**config.mk**
```make
export PLATFORM = ihp-sg13g2
export DESIGN_NAME = regfile_mp_flat
export DESIGN_NICKNAME = d
export VERILOG_FILES = /design/src/rtl/regfile_mp_if.sv /design/src/rtl/regfile_mp.sv /design/src/flat_wrapper.sv
export SDC_FILE = /design/constraint.sdc
export NUM_CORES = 2
export LEC_CHECK = 0
export ABC_AREA = 1
export BUFFER_PORTS_ARGS = -buffer_cell sg13g2_buf_1
export CAP_MARGIN = 10
export CORE_ASPECT_RATIO = 2
export CORE_UTILIZATION = 68
export CTS_CLUSTER_SIZE = 7
export DETAILED_ROUTE_END_ITERATION = 10
export PLACE_DENSITY = 0.91
export RECOVER_POWER = 100
export SLEW_MARGIN = 20
export SYNTH_ARGS = -nofsm -noshare
export SYNTH_HDL_FRONTEND = slang
export SYNTH_SLANG_ARGS = --single-unit
```
**constraint.sdc**
```tcl
create_clock -name clk -period 2.5 [get_ports clk]
set_clock_uncertainty 0.1 [all_clocks]
set_input_delay 0.25 -clock clk [delete_from_list [all_inputs] [get_ports clk]]
set_output_delay 0.25 -clock clk [all_outputs]
set_load 0.01 [all_outputs]
```
**src/rtl/regfile_mp_if.sv**
```systemverilog
// regfile_mp_if -- bus bundle for the multi-port register file.
//
// Groups the write port, the packed read ports and the clear handshake.
//   master : the datapath side (drives addresses/data/strobes, takes read data)
//   slave  : the register file itself
// Packed read vectors carry port 0 in the least significant bits.
interface regfile_mp_if #(
  parameter int WIDTH  = 64,
  parameter int AW     = 5,
  parameter int RPORTS = 2
);
  logic                      wr_en;
  logic [AW-1:0]             wr_addr;
  logic [WIDTH-1:0]          wr_data;
  logic [RPORTS-1:0]         rd_en;
  logic [RPORTS*AW-1:0]      rd_addr;
  logic [RPORTS*WIDTH-1:0]   rd_data;
  logic [RPORTS-1:0]         rd_valid;
  logic                      clr_req;
  logic                      busy;

  modport master (
    output wr_en, wr_addr, wr_data, rd_en, rd_addr, clr_req,
    input  rd_data, rd_valid, busy
  );

  modport slave (
    input  wr_en, wr_addr, wr_data, rd_en, rd_addr, clr_req,
    output rd_data, rd_valid, busy
  );
endinterface

```
**src/rtl/regfile_mp.sv**
```systemverilog
// regfile_mp -- parametrised register file: one write port, RPORTS clocked
// read ports, a hardwired-zero register and a bulk-clear sequencer.
//
// Ports:
//   clk     : rising-edge clock
//   reset_n : asynchronous active-low reset; zeroes every entry and output
//   bus     : regfile_mp_if.slave (write port, read ports, clr_req / busy)
//
// Optional feature: define REGFILE_BYPASS_EN for write-first behaviour when a
// read and an accepted write hit the same address on the same edge. Without
// it, a same-edge read returns the old contents (read-first).
//
// The interface instance must use WIDTH, AW = $clog2(DEPTH) and RPORTS
// matching this module's parameters.
module regfile_mp #(
  parameter int WIDTH    = 64,
  parameter int DEPTH    = 32,
  parameter int RPORTS   = 2,
  parameter int ZERO_REG = 31
) (
  input  logic          clk,
  input  logic          reset_n,
  regfile_mp_if.slave   bus
);
  localparam int            AW        = $clog2(DEPTH);
  localparam logic [AW-1:0] ZERO_ADDR = AW'(ZERO_REG);
  localparam logic [AW-1:0] LAST_IDX  = AW'(DEPTH - 1);

  typedef enum logic {IDLE, CLEAR} state_t;

  state_t                     state_reg;
  logic [AW-1:0]              clr_idx_reg;
  logic                       busy_reg;
  logic [WIDTH-1:0]           mem [DEPTH];
  logic [RPORTS*WIDTH-1:0]    rd_data_reg;
  logic [RPORTS-1:0]          rd_valid_reg;
  logic [WIDTH-1:0]           rd_next [RPORTS];
  logic                       wr_accept;

  // Writes are dropped (not queued) while the clear sweep runs.
  assign wr_accept = bus.wr_en && !busy_reg && (bus.wr_addr != ZERO_ADDR);

  // Clear sequencer: busy covers exactly the DEPTH sweeping edges.
  always_ff @(posedge clk or negedge reset_n) begin
    if (!reset_n) begin
      state_reg   <= IDLE;
      clr_idx_reg <= '0;
      busy_reg    <= 1'b0;
    end else begin
      case (state_reg)
        IDLE: begin
          if (bus.clr_req) begin
            state_reg   <= CLEAR;
            clr_idx_reg <= '0;
            busy_reg    <= 1'b1;
          end
        end
        CLEAR: begin
          clr_idx_reg <= clr_idx_reg + AW'(1);
          if (clr_idx_reg == LAST_IDX) begin
            state_reg <= IDLE;
            busy_reg  <= 1'b0;
          end
        end
        default: begin
          state_reg <= IDLE;
          busy_reg  <= 1'b0;
        end
      endcase
    end
  end

  // Storage. A write on the same edge that samples clr_req lands first and
  // is then zeroed by the sweep, since the sweep starts on the next edge.
  always_ff @(posedge clk or negedge reset_n) begin
    if (!reset_n) begin
      for (int i = 0; i < DEPTH; i++) mem[i] <= '0;
    end else if (state_reg == CLEAR) begin
      mem[clr_idx_reg] <= '0;
    end else if (wr_accept) begin
      mem[bus.wr_addr] <= bus.wr_data;
    end
  end

  // Per-port read selection. The zero register is masked here rather than
  // relying on its storage, so it reads 0 regardless of bypass.
  for (genvar gi = 0; gi < RPORTS; gi++) begin : g_rd
    logic [AW-1:0] port_addr;
    assign port_addr = bus.rd_addr[gi*AW +: AW];
`ifdef REGFILE_BYPASS_EN
    assign rd_next[gi] = (port_addr == ZERO_ADDR) ? '0 :
                         (wr_accept && (bus.wr_addr == port_addr)) ? bus.wr_data :
                         mem[port_addr];
`else
    assign rd_next[gi] = (port_addr == ZERO_ADDR) ? '0 : mem[port_addr];
`endif
  end

  // Read registers: data holds when the port is not strobed.
  always_ff @(posedge clk or negedge reset_n) begin
    if (!reset_n) begin
      rd_data_reg  <= '0;
      rd_valid_reg <= '0;
    end else begin
      for (int p = 0; p < RPORTS; p++) begin
        rd_valid_reg[p] <= bus.rd_en[p];
        if (bus.rd_en[p]) rd_data_reg[p*WIDTH +: WIDTH] <= rd_next[p];
      end
    end
  end

  assign bus.rd_data  = rd_data_reg;
  assign bus.rd_valid = rd_valid_reg;
  assign bus.busy     = busy_reg;
endmodule
```
**src/flat_wrapper.sv**
```systemverilog
// flat-port wrapper written by rule: the top's interface ports become plain ports
module regfile_mp_flat 
#(
  parameter int WIDTH    = 64,
  parameter int DEPTH    = 32,
  parameter int RPORTS   = 2,
  parameter int ZERO_REG = 31
)
  (clk, reset_n, bus_wr_en, bus_wr_addr, bus_wr_data, bus_rd_en, bus_rd_addr, bus_clr_req, bus_rd_data, bus_rd_valid, bus_busy);
  regfile_mp_if #(.WIDTH(WIDTH), .RPORTS(RPORTS)) bus_i ();
  input  logic clk;
  input  logic reset_n;
  input wire logic [$bits(bus_i.wr_en)-1:0] bus_wr_en;
  input wire logic [$bits(bus_i.wr_addr)-1:0] bus_wr_addr;
  input wire logic [$bits(bus_i.wr_data)-1:0] bus_wr_data;
  input wire logic [$bits(bus_i.rd_en)-1:0] bus_rd_en;
  input wire logic [$bits(bus_i.rd_addr)-1:0] bus_rd_addr;
  input wire logic [$bits(bus_i.clr_req)-1:0] bus_clr_req;
  output wire logic [$bits(bus_i.rd_data)-1:0] bus_rd_data;
  output wire logic [$bits(bus_i.rd_valid)-1:0] bus_rd_valid;
  output wire logic [$bits(bus_i.busy)-1:0] bus_busy;
  assign bus_i.wr_en = bus_wr_en;
  assign bus_i.wr_addr = bus_wr_addr;
  assign bus_i.wr_data = bus_wr_data;
  assign bus_i.rd_en = bus_rd_en;
  assign bus_i.rd_addr = bus_rd_addr;
  assign bus_i.clr_req = bus_clr_req;
  assign bus_rd_data = bus_i.rd_data;
  assign bus_rd_valid = bus_i.rd_valid;
  assign bus_busy = bus_i.busy;
  regfile_mp #(.WIDTH(WIDTH), .DEPTH(DEPTH), .RPORTS(RPORTS), .ZERO_REG(ZERO_REG)) u_core (.clk(clk), .reset_n(reset_n), .bus(bus_i));
endmodule
```
**ihp-sg13g2_excerpts/config.mk**
```make
# Some lines of ihp-sg13g2/config.mk
# The design's config.mk overrides what is set with ?=.
export DONT_USE_CELLS += \
sg13g2_lgcp_1 \
sg13g2_sighold \
sg13g2_slgcp_1 \
sg13g2_dfrbp_2
export MIN_ROUTING_LAYER    ?= Metal2
export MAX_ROUTING_LAYER    ?= Metal5
```
**ihp-sg13g2_excerpts/tech.lef**
```lef
# Some lines of ihp-sg13g2/lef/sg13g2_tech.lef
LAYER Metal2
  TYPE ROUTING ;
  DIRECTION VERTICAL ;
  PITCH 0.48 ;
  WIDTH 0.20 ;
END Metal2
LAYER Metal3
  TYPE ROUTING ;
  DIRECTION HORIZONTAL ;
  PITCH 0.42 ;
  WIDTH 0.20 ;
END Metal3
LAYER Metal4
  TYPE ROUTING ;
  DIRECTION VERTICAL ;
  PITCH 0.48 ;
  WIDTH 0.20 ;
END Metal4
LAYER Metal5
  TYPE ROUTING ;
  DIRECTION HORIZONTAL ;
  PITCH 0.42 ;
  WIDTH 0.20 ;
END Metal5
# Some lines of ihp-sg13g2/lef/sg13g2_stdcell.lef
SITE CoreSite
  CLASS CORE ;
  SIZE 0.48 BY 3.78 ;
END CoreSite
```
**ihp-sg13g2_excerpts/setRC.tcl**
```tcl
# Some lines of ihp-sg13g2/setRC.tcl
# Resistance in kohm and capacitance in pF, per um of wire. Final timing uses extracted values instead.
set_layer_rc -layer Metal2 -resistance 2.53519E-03 -capacitance 1.69121E-04
set_layer_rc -layer Metal3 -resistance 1.54329E-03 -capacitance 1.82832E-04
set_layer_rc -layer Metal4 -resistance 6.31424E-04 -capacitance 1.66454E-04
set_layer_rc -layer Metal5 -resistance 6.84051E-04 -capacitance 8.57431E-05
set_wire_rc -signal -resistance 2.07259E-03 -capacitance 1.73072E-04
set_wire_rc -clock -resistance 2.48603E-03 -capacitance 1.44812E-04
```
**ihp-sg13g2_excerpts/cells.lib**
```liberty
/* Excerpt of the cell library that the flow read, with its values unchanged. Cells: for some kinds
   of gate, the type with the most total area after synthesis. Some cells of the worst setup path
   after synthesis are included. Delay tables are given for some arcs of that path, cut to the rows
   and columns near its slews and loads. Where several tables fit an arc's edges, the slowest sets
   its delay; tables that set no delay on this path are left out. The other tables are samples, cut
   to their first index points. Everything else is left out. */
/* ihp-sg13g2/lib/sg13g2_stdcell_typ_1p20V_25C.lib */
library (sg13g2_stdcell_typ_1p20V_25C) {
  delay_model : table_lookup;
  capacitive_load_unit (1,pf);
  leakage_power_unit : "1pW";
  time_unit : "1ns";
  voltage_unit : "1V";
  nom_temperature : 25;
  nom_voltage : 1.2;
  operating_conditions (sg13g2_stdcell_typ_1p20V_25C) {
    process : 1;
    temperature : 25;
    voltage : 1.2;
  }
  lu_table_template (TIMING_DELAY_7x7ds1) {
    variable_1 : input_net_transition;
    variable_2 : total_output_net_capacitance;
  }
  power_lut_template (passive_POWER_7x1ds1) {
    variable_1 : input_transition_time;
  }
  cell (sg13g2_a21o_1) {
    area : 12.7008;
    pin (X) {
      direction : "output";
      function : "((A1*A2)+B1)";
      timing () {
        related_pin : "A1";
        timing_sense : positive_unate;
        timing_type : combinational;
        when : "!B1";
        cell_fall (TIMING_DELAY_7x7ds1) {
          index_1 ("0.0186, 0.0966");
          index_2 ("0.001, 0.0234");
          values ( \
            "0.0920313, 0.15567", \
            "0.121914, 0.18623" \
          );
        }
      }
    }
    pin (A1) {
      direction : "input";
      capacitance : 0.00271758;
    }
    pin (A2) {
      direction : "input";
      capacitance : 0.00280734;
    }
    pin (B1) {
      direction : "input";
      capacitance : 0.00263163;
    }
  }
  cell (sg13g2_buf_2) {
    area : 9.072;
    cell_leakage_power : 181.545;
    pin (X) {
      direction : "output";
      function : "A";
    }
    pin (A) {
      direction : "input";
      capacitance : 0.00261926;
    }
  }
  cell (sg13g2_buf_4) {
    area : 14.5152;
    pin (X) {
      direction : "output";
      function : "A";
      timing () {
        related_pin : "A";
        timing_sense : positive_unate;
        timing_type : combinational;
        cell_fall (TIMING_DELAY_7x7ds1) {
          index_1 ("0.0186, 0.0966");
          index_2 ("0.001, 0.0936");
          values ( \
            "0.0624446, 0.126646", \
            "0.0998451, 0.165055" \
          );
        }
      }
    }
    pin (A) {
      direction : "input";
      capacitance : 0.00370215;
    }
  }
  cell (sg13g2_dfrbpq_1) {
    area : 48.9888;
    cell_leakage_power : 510.516;
    pin (Q) {
      direction : "output";
      function : "IQ";
    }
    pin (CLK) {
      direction : "input";
      capacitance : 0.00276968;
      internal_power () {
        rise_power (passive_POWER_7x1ds1) {
          index_1 ("0.0186, 0.0966");
          values ( \
            "0.0110468, 0.0106605" \
          );
        }
      }
    }
    pin (D) {
      direction : "input";
      capacitance : 0.00141962;
    }
    pin (RESET_B) {
      direction : "input";
      capacitance : 0.00508666;
    }
    ff (IQ,IQN) {
      clear : "RESET_B'";
      clocked_on : "CLK";
      next_state : "D";
    }
  }
  cell (sg13g2_inv_1) {
    area : 5.4432;
    cell_leakage_power : 63.0032;
    pin (Y) {
      direction : "output";
      function : "!(A)";
    }
    pin (A) {
      direction : "input";
      capacitance : 0.00286745;
    }
  }
  cell (sg13g2_nand2_1) {
    area : 7.2576;
    cell_leakage_power : 81.2456;
    pin (Y) {
      direction : "output";
      function : "!(A*B)";
    }
    pin (A) {
      direction : "input";
      capacitance : 0.00288593;
    }
    pin (B) {
      direction : "input";
      capacitance : 0.00297812;
    }
  }
  cell (sg13g2_nand2_2) {
    area : 10.8864;
    pin (Y) {
      direction : "output";
      function : "!(A*B)";
      timing () {
        related_pin : "A";
        timing_sense : negative_unate;
        timing_type : combinational;
        cell_rise (TIMING_DELAY_7x7ds1) {
          index_1 ("0.0186, 0.0966");
          index_2 ("0.001, 0.0468");
          values ( \
            "0.0204448, 0.0866931", \
            "0.0389719, 0.129352" \
          );
        }
      }
    }
    pin (A) {
      direction : "input";
      capacitance : 0.00559162;
    }
    pin (B) {
      direction : "input";
      capacitance : 0.00571313;
    }
  }
  cell (sg13g2_o21ai_1) {
    area : 9.072;
    cell_leakage_power : 126.64;
    pin (Y) {
      direction : "output";
      function : "!((A1+A2)*B1)";
      timing () {
        related_pin : "A2";
        timing_sense : negative_unate;
        timing_type : combinational;
        cell_rise (TIMING_DELAY_7x7ds1) {
          index_1 ("0.0186, 0.0966");
          index_2 ("0.001, 0.0234");
          values ( \
            "0.0584838, 0.216364", \
            "0.0878974, 0.251992" \
          );
        }
      }
    }
    pin (A1) {
      direction : "input";
      capacitance : 0.00337155;
    }
    pin (A2) {
      direction : "input";
      capacitance : 0.0033406;
    }
    pin (B1) {
      direction : "input";
      capacitance : 0.00320963;
    }
  }
}
```
## Word level (Yosys, flattened, before mapping)

Cells that the tools add are included.

| cells by class | value |
|---|---|
| bitwise logic cells | 7 |
| $mul | 0 |
| shifts and indexed selects | 0 |
| magnitude comparators | 6 |
| reductions and logical operators | 7 |
| div/mod/pow operators | 0 |
| eq/ne operators | 6 |
| muxes and demuxes | 23 |
| add/subtract/negate cells | 1 |

Operators with widths:

| kind | number |
|---|---|
| 2048-bit two-way mux | 2 |
| 2048-bit bitwise AND | 1 |
| 2048-bit bitwise mux | 1 |
| 2048-bit NOT | 1 |
| 64-bit binary-select mux with 5-bit select | 2 |
| 64-bit demux with 5-bit select | 2 |
| 64-bit two-way mux | 8 |
| 6-bit greater-or-equal comparator (second input constant) | 4 |
| 5-bit NOT with 6-bit output | 4 |
| 5-bit == test (second input constant) | 3 |
| 6-bit by 1-bit < comparator with 1-bit output (second input constant) | 2 |
| 5-bit one-hot mux with 2 select lines | 1 |
| 5-bit by 1-bit adder with 5-bit output (second input constant) | 1 |
| 5-bit two-way mux | 1 |
| 5-bit != test (second input constant) | 1 |
| 1-bit logical AND | 4 |
| 1-bit two-way mux | 4 |
| 2-bit != test (second input constant) | 2 |
| 1-bit one-hot mux with 2 select lines | 2 |
| 2-bit AND reduction | 1 |
| 2-bit nonzero test | 1 |
| 1-bit zero test | 1 |
| 1-bit NOT | 1 |

| word-level totals | value |
|---|---|
| bits in writable memories | 0 |
| output and inout bits | 131 |
| memories kept | 0 |
| bits in latches | 0 |
| input bits | 85 |
| bits in registers | 2185 |
| ROM bits | 0 |

## Logic depth before layout (Yosys ltp)

| depth | value |
|---|---|
| depth in word-level cells | 8 |
| mapped depth | 15 |
| gate-level depth less buffers | 10 |

## Worst setup path before layout

No wires, ideal clock.

| timing | value |
|---|---|
| kind | input -> register |
| from | input port bus_wr_addr[4] |
| to | register u_core.mem[1236] (netlist name) |
| arrival time | 1248 ps |
| path buffers | 7 |
| setup slack | 1025 ps |
| stages | 14 |
| cell sequence | buf_8 > inv_8 > nor3_2 > nand2_2 > nand2_2 > buf_16 > buf_16 > nor2_2 > buf_4 > a21o_1 > buf_4 > buf_16 > buf_16 > o21ai_1 |

| on the way | value |
|---|---|
| word-level cells in the longest chain between the ends | 8 |
| elaborated cells on any way between the ends | 12 |

Ends and longest elaborated chain:

| item | RTL line | source |
|---|---|---|
| from (decl) | flat_wrapper.sv:14 | `input wire logic [$bits(bus_i.wr_addr)-1:0] bus_wr_addr;` |
| 5-bit NOT with 6-bit output (not written as such) | regfile_mp.sv:81 | `mem[bus.wr_addr] <= bus.wr_data;` |
| 6-bit greater-or-equal comparator (not written as such) or 6-bit by 1-bit < comparator with 1-bit output (tied branches) | regfile_mp.sv:81 |  |
| 1-bit logical AND (not written as such) | regfile_mp.sv:81 |  |
| 64-bit two-way mux (not written as such) | regfile_mp.sv:81 |  |
| 64-bit demux with 5-bit select | regfile_mp.sv:81 |  |
| 2048-bit bitwise mux | regfile_mp.sv:81 |  |
| 2048-bit two-way mux | regfile_mp.sv:80 | `end else if (wr_accept) begin` |
| 2048-bit two-way mux | regfile_mp.sv:78 | `end else if (state_reg == CLEAR) begin` |
| to (signal, indexed assignment) | regfile_mp.sv:81 |  |
| to (decl) | regfile_mp.sv:34 | `logic [WIDTH-1:0] mem [DEPTH];` |

Several ways; a longest one is shown, not always the timed one. The select of a mux whose other input is x is not followed.
A chain may end at the register's enable or synchronous reset.

## Cells and area after synthesis, for the excerpt's cell types

Instances and area:

| library cell | number | area of all instances (um2) |
|---|---|---|
| dfrbpq_1 | 2185 | 107040.5 |
| nand2_1 | 7307 | 53031.3 |
| o21ai_1 | 1907 | 17300.3 |
| inv_1 | 2016 | 10973.5 |
| buf_2 | 831 | 7538.8 |
| buf_4 | 327 | 4746.5 |
| nand2_2 | 19 | 206.8 |
| a21o_1 | 13 | 165.1 |
| other types (20) | 4427 | 44220.5 |
| all cells | 19032 | 245223.4 |

## Cell delays on the worst setup path before layout

No wires, ideal clock.

| start of the path | value |
|---|---|
| kind | input -> register |
| input arrival | 0.2500 ns |

Arc by arc:

| library cell | pins | transitions | input slew (ns) | load (pF) | arc delay (ns) | arrival at the output (ns) |
|---|---|---|---|---|---|---|
| buf_8 | A to X | rise to rise | 0.0000 | 0.0456 | 0.0642 | 0.3142 |
| inv_8 | A to Y | rise to fall | 0.0352 | 0.0227 | 0.0265 | 0.3407 |
| nor3_2 | A to Y | fall to rise | 0.0178 | 0.0145 | 0.1298 | 0.4705 |
| nand2_2 | A to Y | rise to fall | 0.1258 | 0.0055 | 0.0659 | 0.5364 |
| nand2_2 | A to Y | fall to rise | 0.0476 | 0.0173 | 0.0542 | 0.5906 |
| buf_16 | A to X | rise to rise | 0.0512 | 0.0611 | 0.0837 | 0.6742 |
| buf_16 | A to X | rise to rise | 0.0304 | 0.0575 | 0.0729 | 0.7471 |
| nor2_2 | B to Y | rise to fall | 0.0287 | 0.0036 | 0.0257 | 0.7728 |
| buf_4 | A to X | fall to fall | 0.0214 | 0.0085 | 0.0690 | 0.8418 |
| a21o_1 | A1 to X | fall to fall | 0.0220 | 0.0036 | 0.1006 | 0.9423 |
| buf_4 | A to X | fall to fall | 0.0297 | 0.0203 | 0.0812 | 1.0235 |
| buf_16 | A to X | fall to fall | 0.0308 | 0.0964 | 0.0859 | 1.1095 |
| buf_16 | A to X | fall to fall | 0.0341 | 0.0315 | 0.0760 | 1.1854 |
| o21ai_1 | A2 to Y | fall to rise | 0.0224 | 0.0014 | 0.0628 | 1.2482 |

| end of the path | value |
|---|---|
| arrival time | 1.2482 ns |
| data required time | 2.2737 ns |
| setup slack | 1.0255 ns |

==> key figures <==
Synth
  • Syn nets: ~19000
  • YS warnings: 1
  • Syn Area/Cell: 12.9 um2
  • Post-synth top area cell: dfrbpq_1
  • Yosys reg bits: 2185
  • Post-synthesis cell type count: 28
  • Synth top area share: between 40% and 50%
  • Synth Cell Area: 245000 um2
  • Synth area leaders: dfrbpq_1 44%, nand2_1 22%, nand3_1 11%
  • Seq/Total Area, Yosys: between 40% and 50%
  • Cells after synthesis: 19000

Die
  • DIE WIDTH: 460 um
  • Ports: 216
  • Tap Cells: 0
  • # rows: 224
  • Core ar.: 359000 um2
  • Die area: 406000 um2
  • Initial Util: 68.3%
  • Die Height: 884 um

Clock tree
  • Clk buf depth: 4
  • Setup bufs post-CTS: 0
  • H-tree depth: 6
  • Clock transition at the registers of the reported paths: 0.02 ns
  • Clock Latency Late Sink: 0.44 ns
  • CTS sink cnt: 2185
  • CTS tree: built
  • Cts bufs inserted: 386
  • Hold_buf cts: 53
  • PostCTS Resize Cnt: 0
  • Root cell of the clock tree: buf_16

Place
  • Port Buf Inserts: 215
  • GPL Wtd Cong: 0.625
  • HPWL after DPL: 596 mm
  • Post-placement setup slack: 0.128 ns

Power
  • Overall Power: 120 mW
  • Lkg Pwr: 7650 nW
  • PwrDens: 446 nW/um2
  • Maximum vdd drop: 28600 uV

Min path
  • Hold path depth: 4
  • Hold Crit Class: in -> reg

GRT
  • Initial antenna violation count: 2
  • Gr usage total: 25.1%
  • Global-route wire length before repair: 1170 mm
  • GRT overflow: 0
  • Largest net degree at the start of global routing: 9
  • Vias in the first global route: 139000

Layout
  • Fraction of layout cells with a size suffix above 1: around 4.4%
  • Filler cell count: 14200
  • Largest register FFs: 2048
  • Area growth from synthesis to layout: 9.96%
  • Area occupied by multi-input gates: 105000 um2
  • Net count, final: 21200
  • FF+latch area: between 100000 and 150000 um2

Detailed routing
  • Antenna Nets Post-Route: 0
  • DRT Metal2 WL: 298 mm
  • Drt total wl: around 820 mm
  • Metal3 wire length: between 300 and 400 mm
  • Vias/cell: 7.49
  • Via count: between 150k and 200k
  • Metal4 wire len: between 200 and 250 mm
  • Starting DRT DRC Count: 22600
  • Avg WL per Cell: 39.0 um
  • Drt first pass iters: 8
  • Number of remaining DRC errors: 0

Timing
  • Setup-failing EPs final: 9
  • Rel. slew slack: between 50% and 60%
  • Post-route setup slack: -0.0909 ns
  • Final period utilization: 104%
  • Highest clock rate: just under 400 MHz
  • Fin. max-slew vios: 0
  • RSZ-0062 raised after global routing: false
  • Final Hold Fails: 0
  • Worst Max-Slew Pin Slew: 1.03 ns
  • Max-fanout violation count: 4
  • Crit path time final: 2.59 ns
  • Min Hold Slack: 0.175 ns

Setup path
  • Setup crit end kind: flop
  • Critical-path maximum fanout: 8
  • Depth of the most critical reg-to-reg path: 8
  • Crit path required time: 2.71 ns
  • R2R setup slack: 0.05 ns
  • WP data arrival: 2.80 ns
  • Crit Path Category: in -> reg
  • Critical Path Source Type: primary input

Flow run
  • Max Cap Viol: 0

Outcome
  • Failing checks: max-fanout violations, negative setup slack
  • Status: finished, violations left
-- worst paths after layout --
kind | to | from
max | u_core.bus.rd_data[8] | bus_rd_en[0]
min | u_core.mem[405] | bus_wr_data[21]
max reg2reg | u_core.mem[1547] | u_core.bus.busy
min reg2reg | u_core.mem[1996] | u_core.mem[1996]
max in group asynchronous | u_core.mem[2008] | reset_n
min in group asynchronous | u_core.mem[241] | reset_n
-- cell type report --
type                            instances  share of cell area [%]
Clock inverter                          1                 0.00202
Timing Repair Buffer                 3385                    10.5
Clock buffer                          394                    6.63
Inverter                             2036                    4.14
Antenna cell                           21                  0.0424
Multi-Input combinational cell      13100                    39.0
Sequential cell                      2185                    39.7
-- cell usage after synthesis --
cell      count
nand2b_1      3
nor2b_1     182
inv_2        10
nand3_1    3096
buf_16       99
nor3_2        9
buf_8       105
inv_8         2
nand3b_1      1
and3_2        4
inv_1      2016
a21oi_2       1
a21o_1       13
nand2_1    7307
a22oi_1       1
a21oi_1     199
inv_4         8
nand4_1       1
nand2_2      19
nand2b_2      2
o21ai_1    1907
nor3_1       10
buf_1       333
dfrbpq_1   2185
buf_4       327
nor2_1      338
nor2_2       23
buf_2       831
-- kinds of logic (layout without fill, tap and decap cells) --
kind of cell | Yosys count | count (layout) | share of synthesized area [%]
AND/OR/NAND/NOR | 11000 | 11000 | 35.1
buffers and inverters | 3731 | 5816 | 13.4
flip-flops | 2185 | 2185 | 43.7
AO/OA/AOI/OAI | 2121 | 2121 | 7.87
other | 0 | 21 | 0
-- metal layers --
| layer | GRT usage (%) | part of all wire [%] | vias to the layer above |
|---|---|---|---|
| Metal1 | - | - | 65700 |
| Metal2 | 56.4 | 36 | 69800 |
| Metal3 | 33.2 | 36 | 21200 |
| Metal4 | 14.0 | 26 | 1525 |
| Metal5 | 0.122 | 1.3 | - |
-- placed cells by master, fill, tap and decap left out, drive strengths merged --
master,instances
a21o,13
a21oi,200
a22oi,1
and3,4
antennanp,21
buf,3725
dfrbpq,2185
dlygate4sd3,54
inv,2037
nand2,7326
nand2b,5
nand3,3096
nand3b,1
nand4,1
nor2,361
nor2b,182
nor3,19
o21ai,1907
-- where the power goes --
| part | total, mW | internal, mW | switching [mW] |
|---|---|---|---|
| combinational | 23.5 | 7.13 | 16.4 |
| clock | 34.8 | 22.9 | 11.9 |
| sequential | 62.1 | 59.5 | 2.62 |
-- worst max-delay path, cell delays in order --
cell           delay [ns]
dlygate4sd3_1        0.34
dlygate4sd3_1        0.36
buf_1                0.08
inv_1                0.18
a21oi_1              0.11
buf_1                0.43
buf_1                0.47
buf_2                0.27
nand3_1              0.23
nand2_1              0.06
-- per-stage QoR --
| step | util (%) | std cells | setup TNS, ns | area [um2] |
|---|---|---|---|---|
| final | 75.1 | 21100 | -0.278 | 270000 |
| after global routing | 75.0 | 21100 | 0 | 270000 |
| after global placement | 70.3 | 20700 | 0 | 253000 |
| after CTS | 75.5 | 21100 | 0 | 271000 |
| after detailed placement | 70.3 | 20700 | 0 | 253000 |
| after floorplan | - | 19000 | 0 | 245000 |
Note: power is estimated with default switching activity, not from simulation.
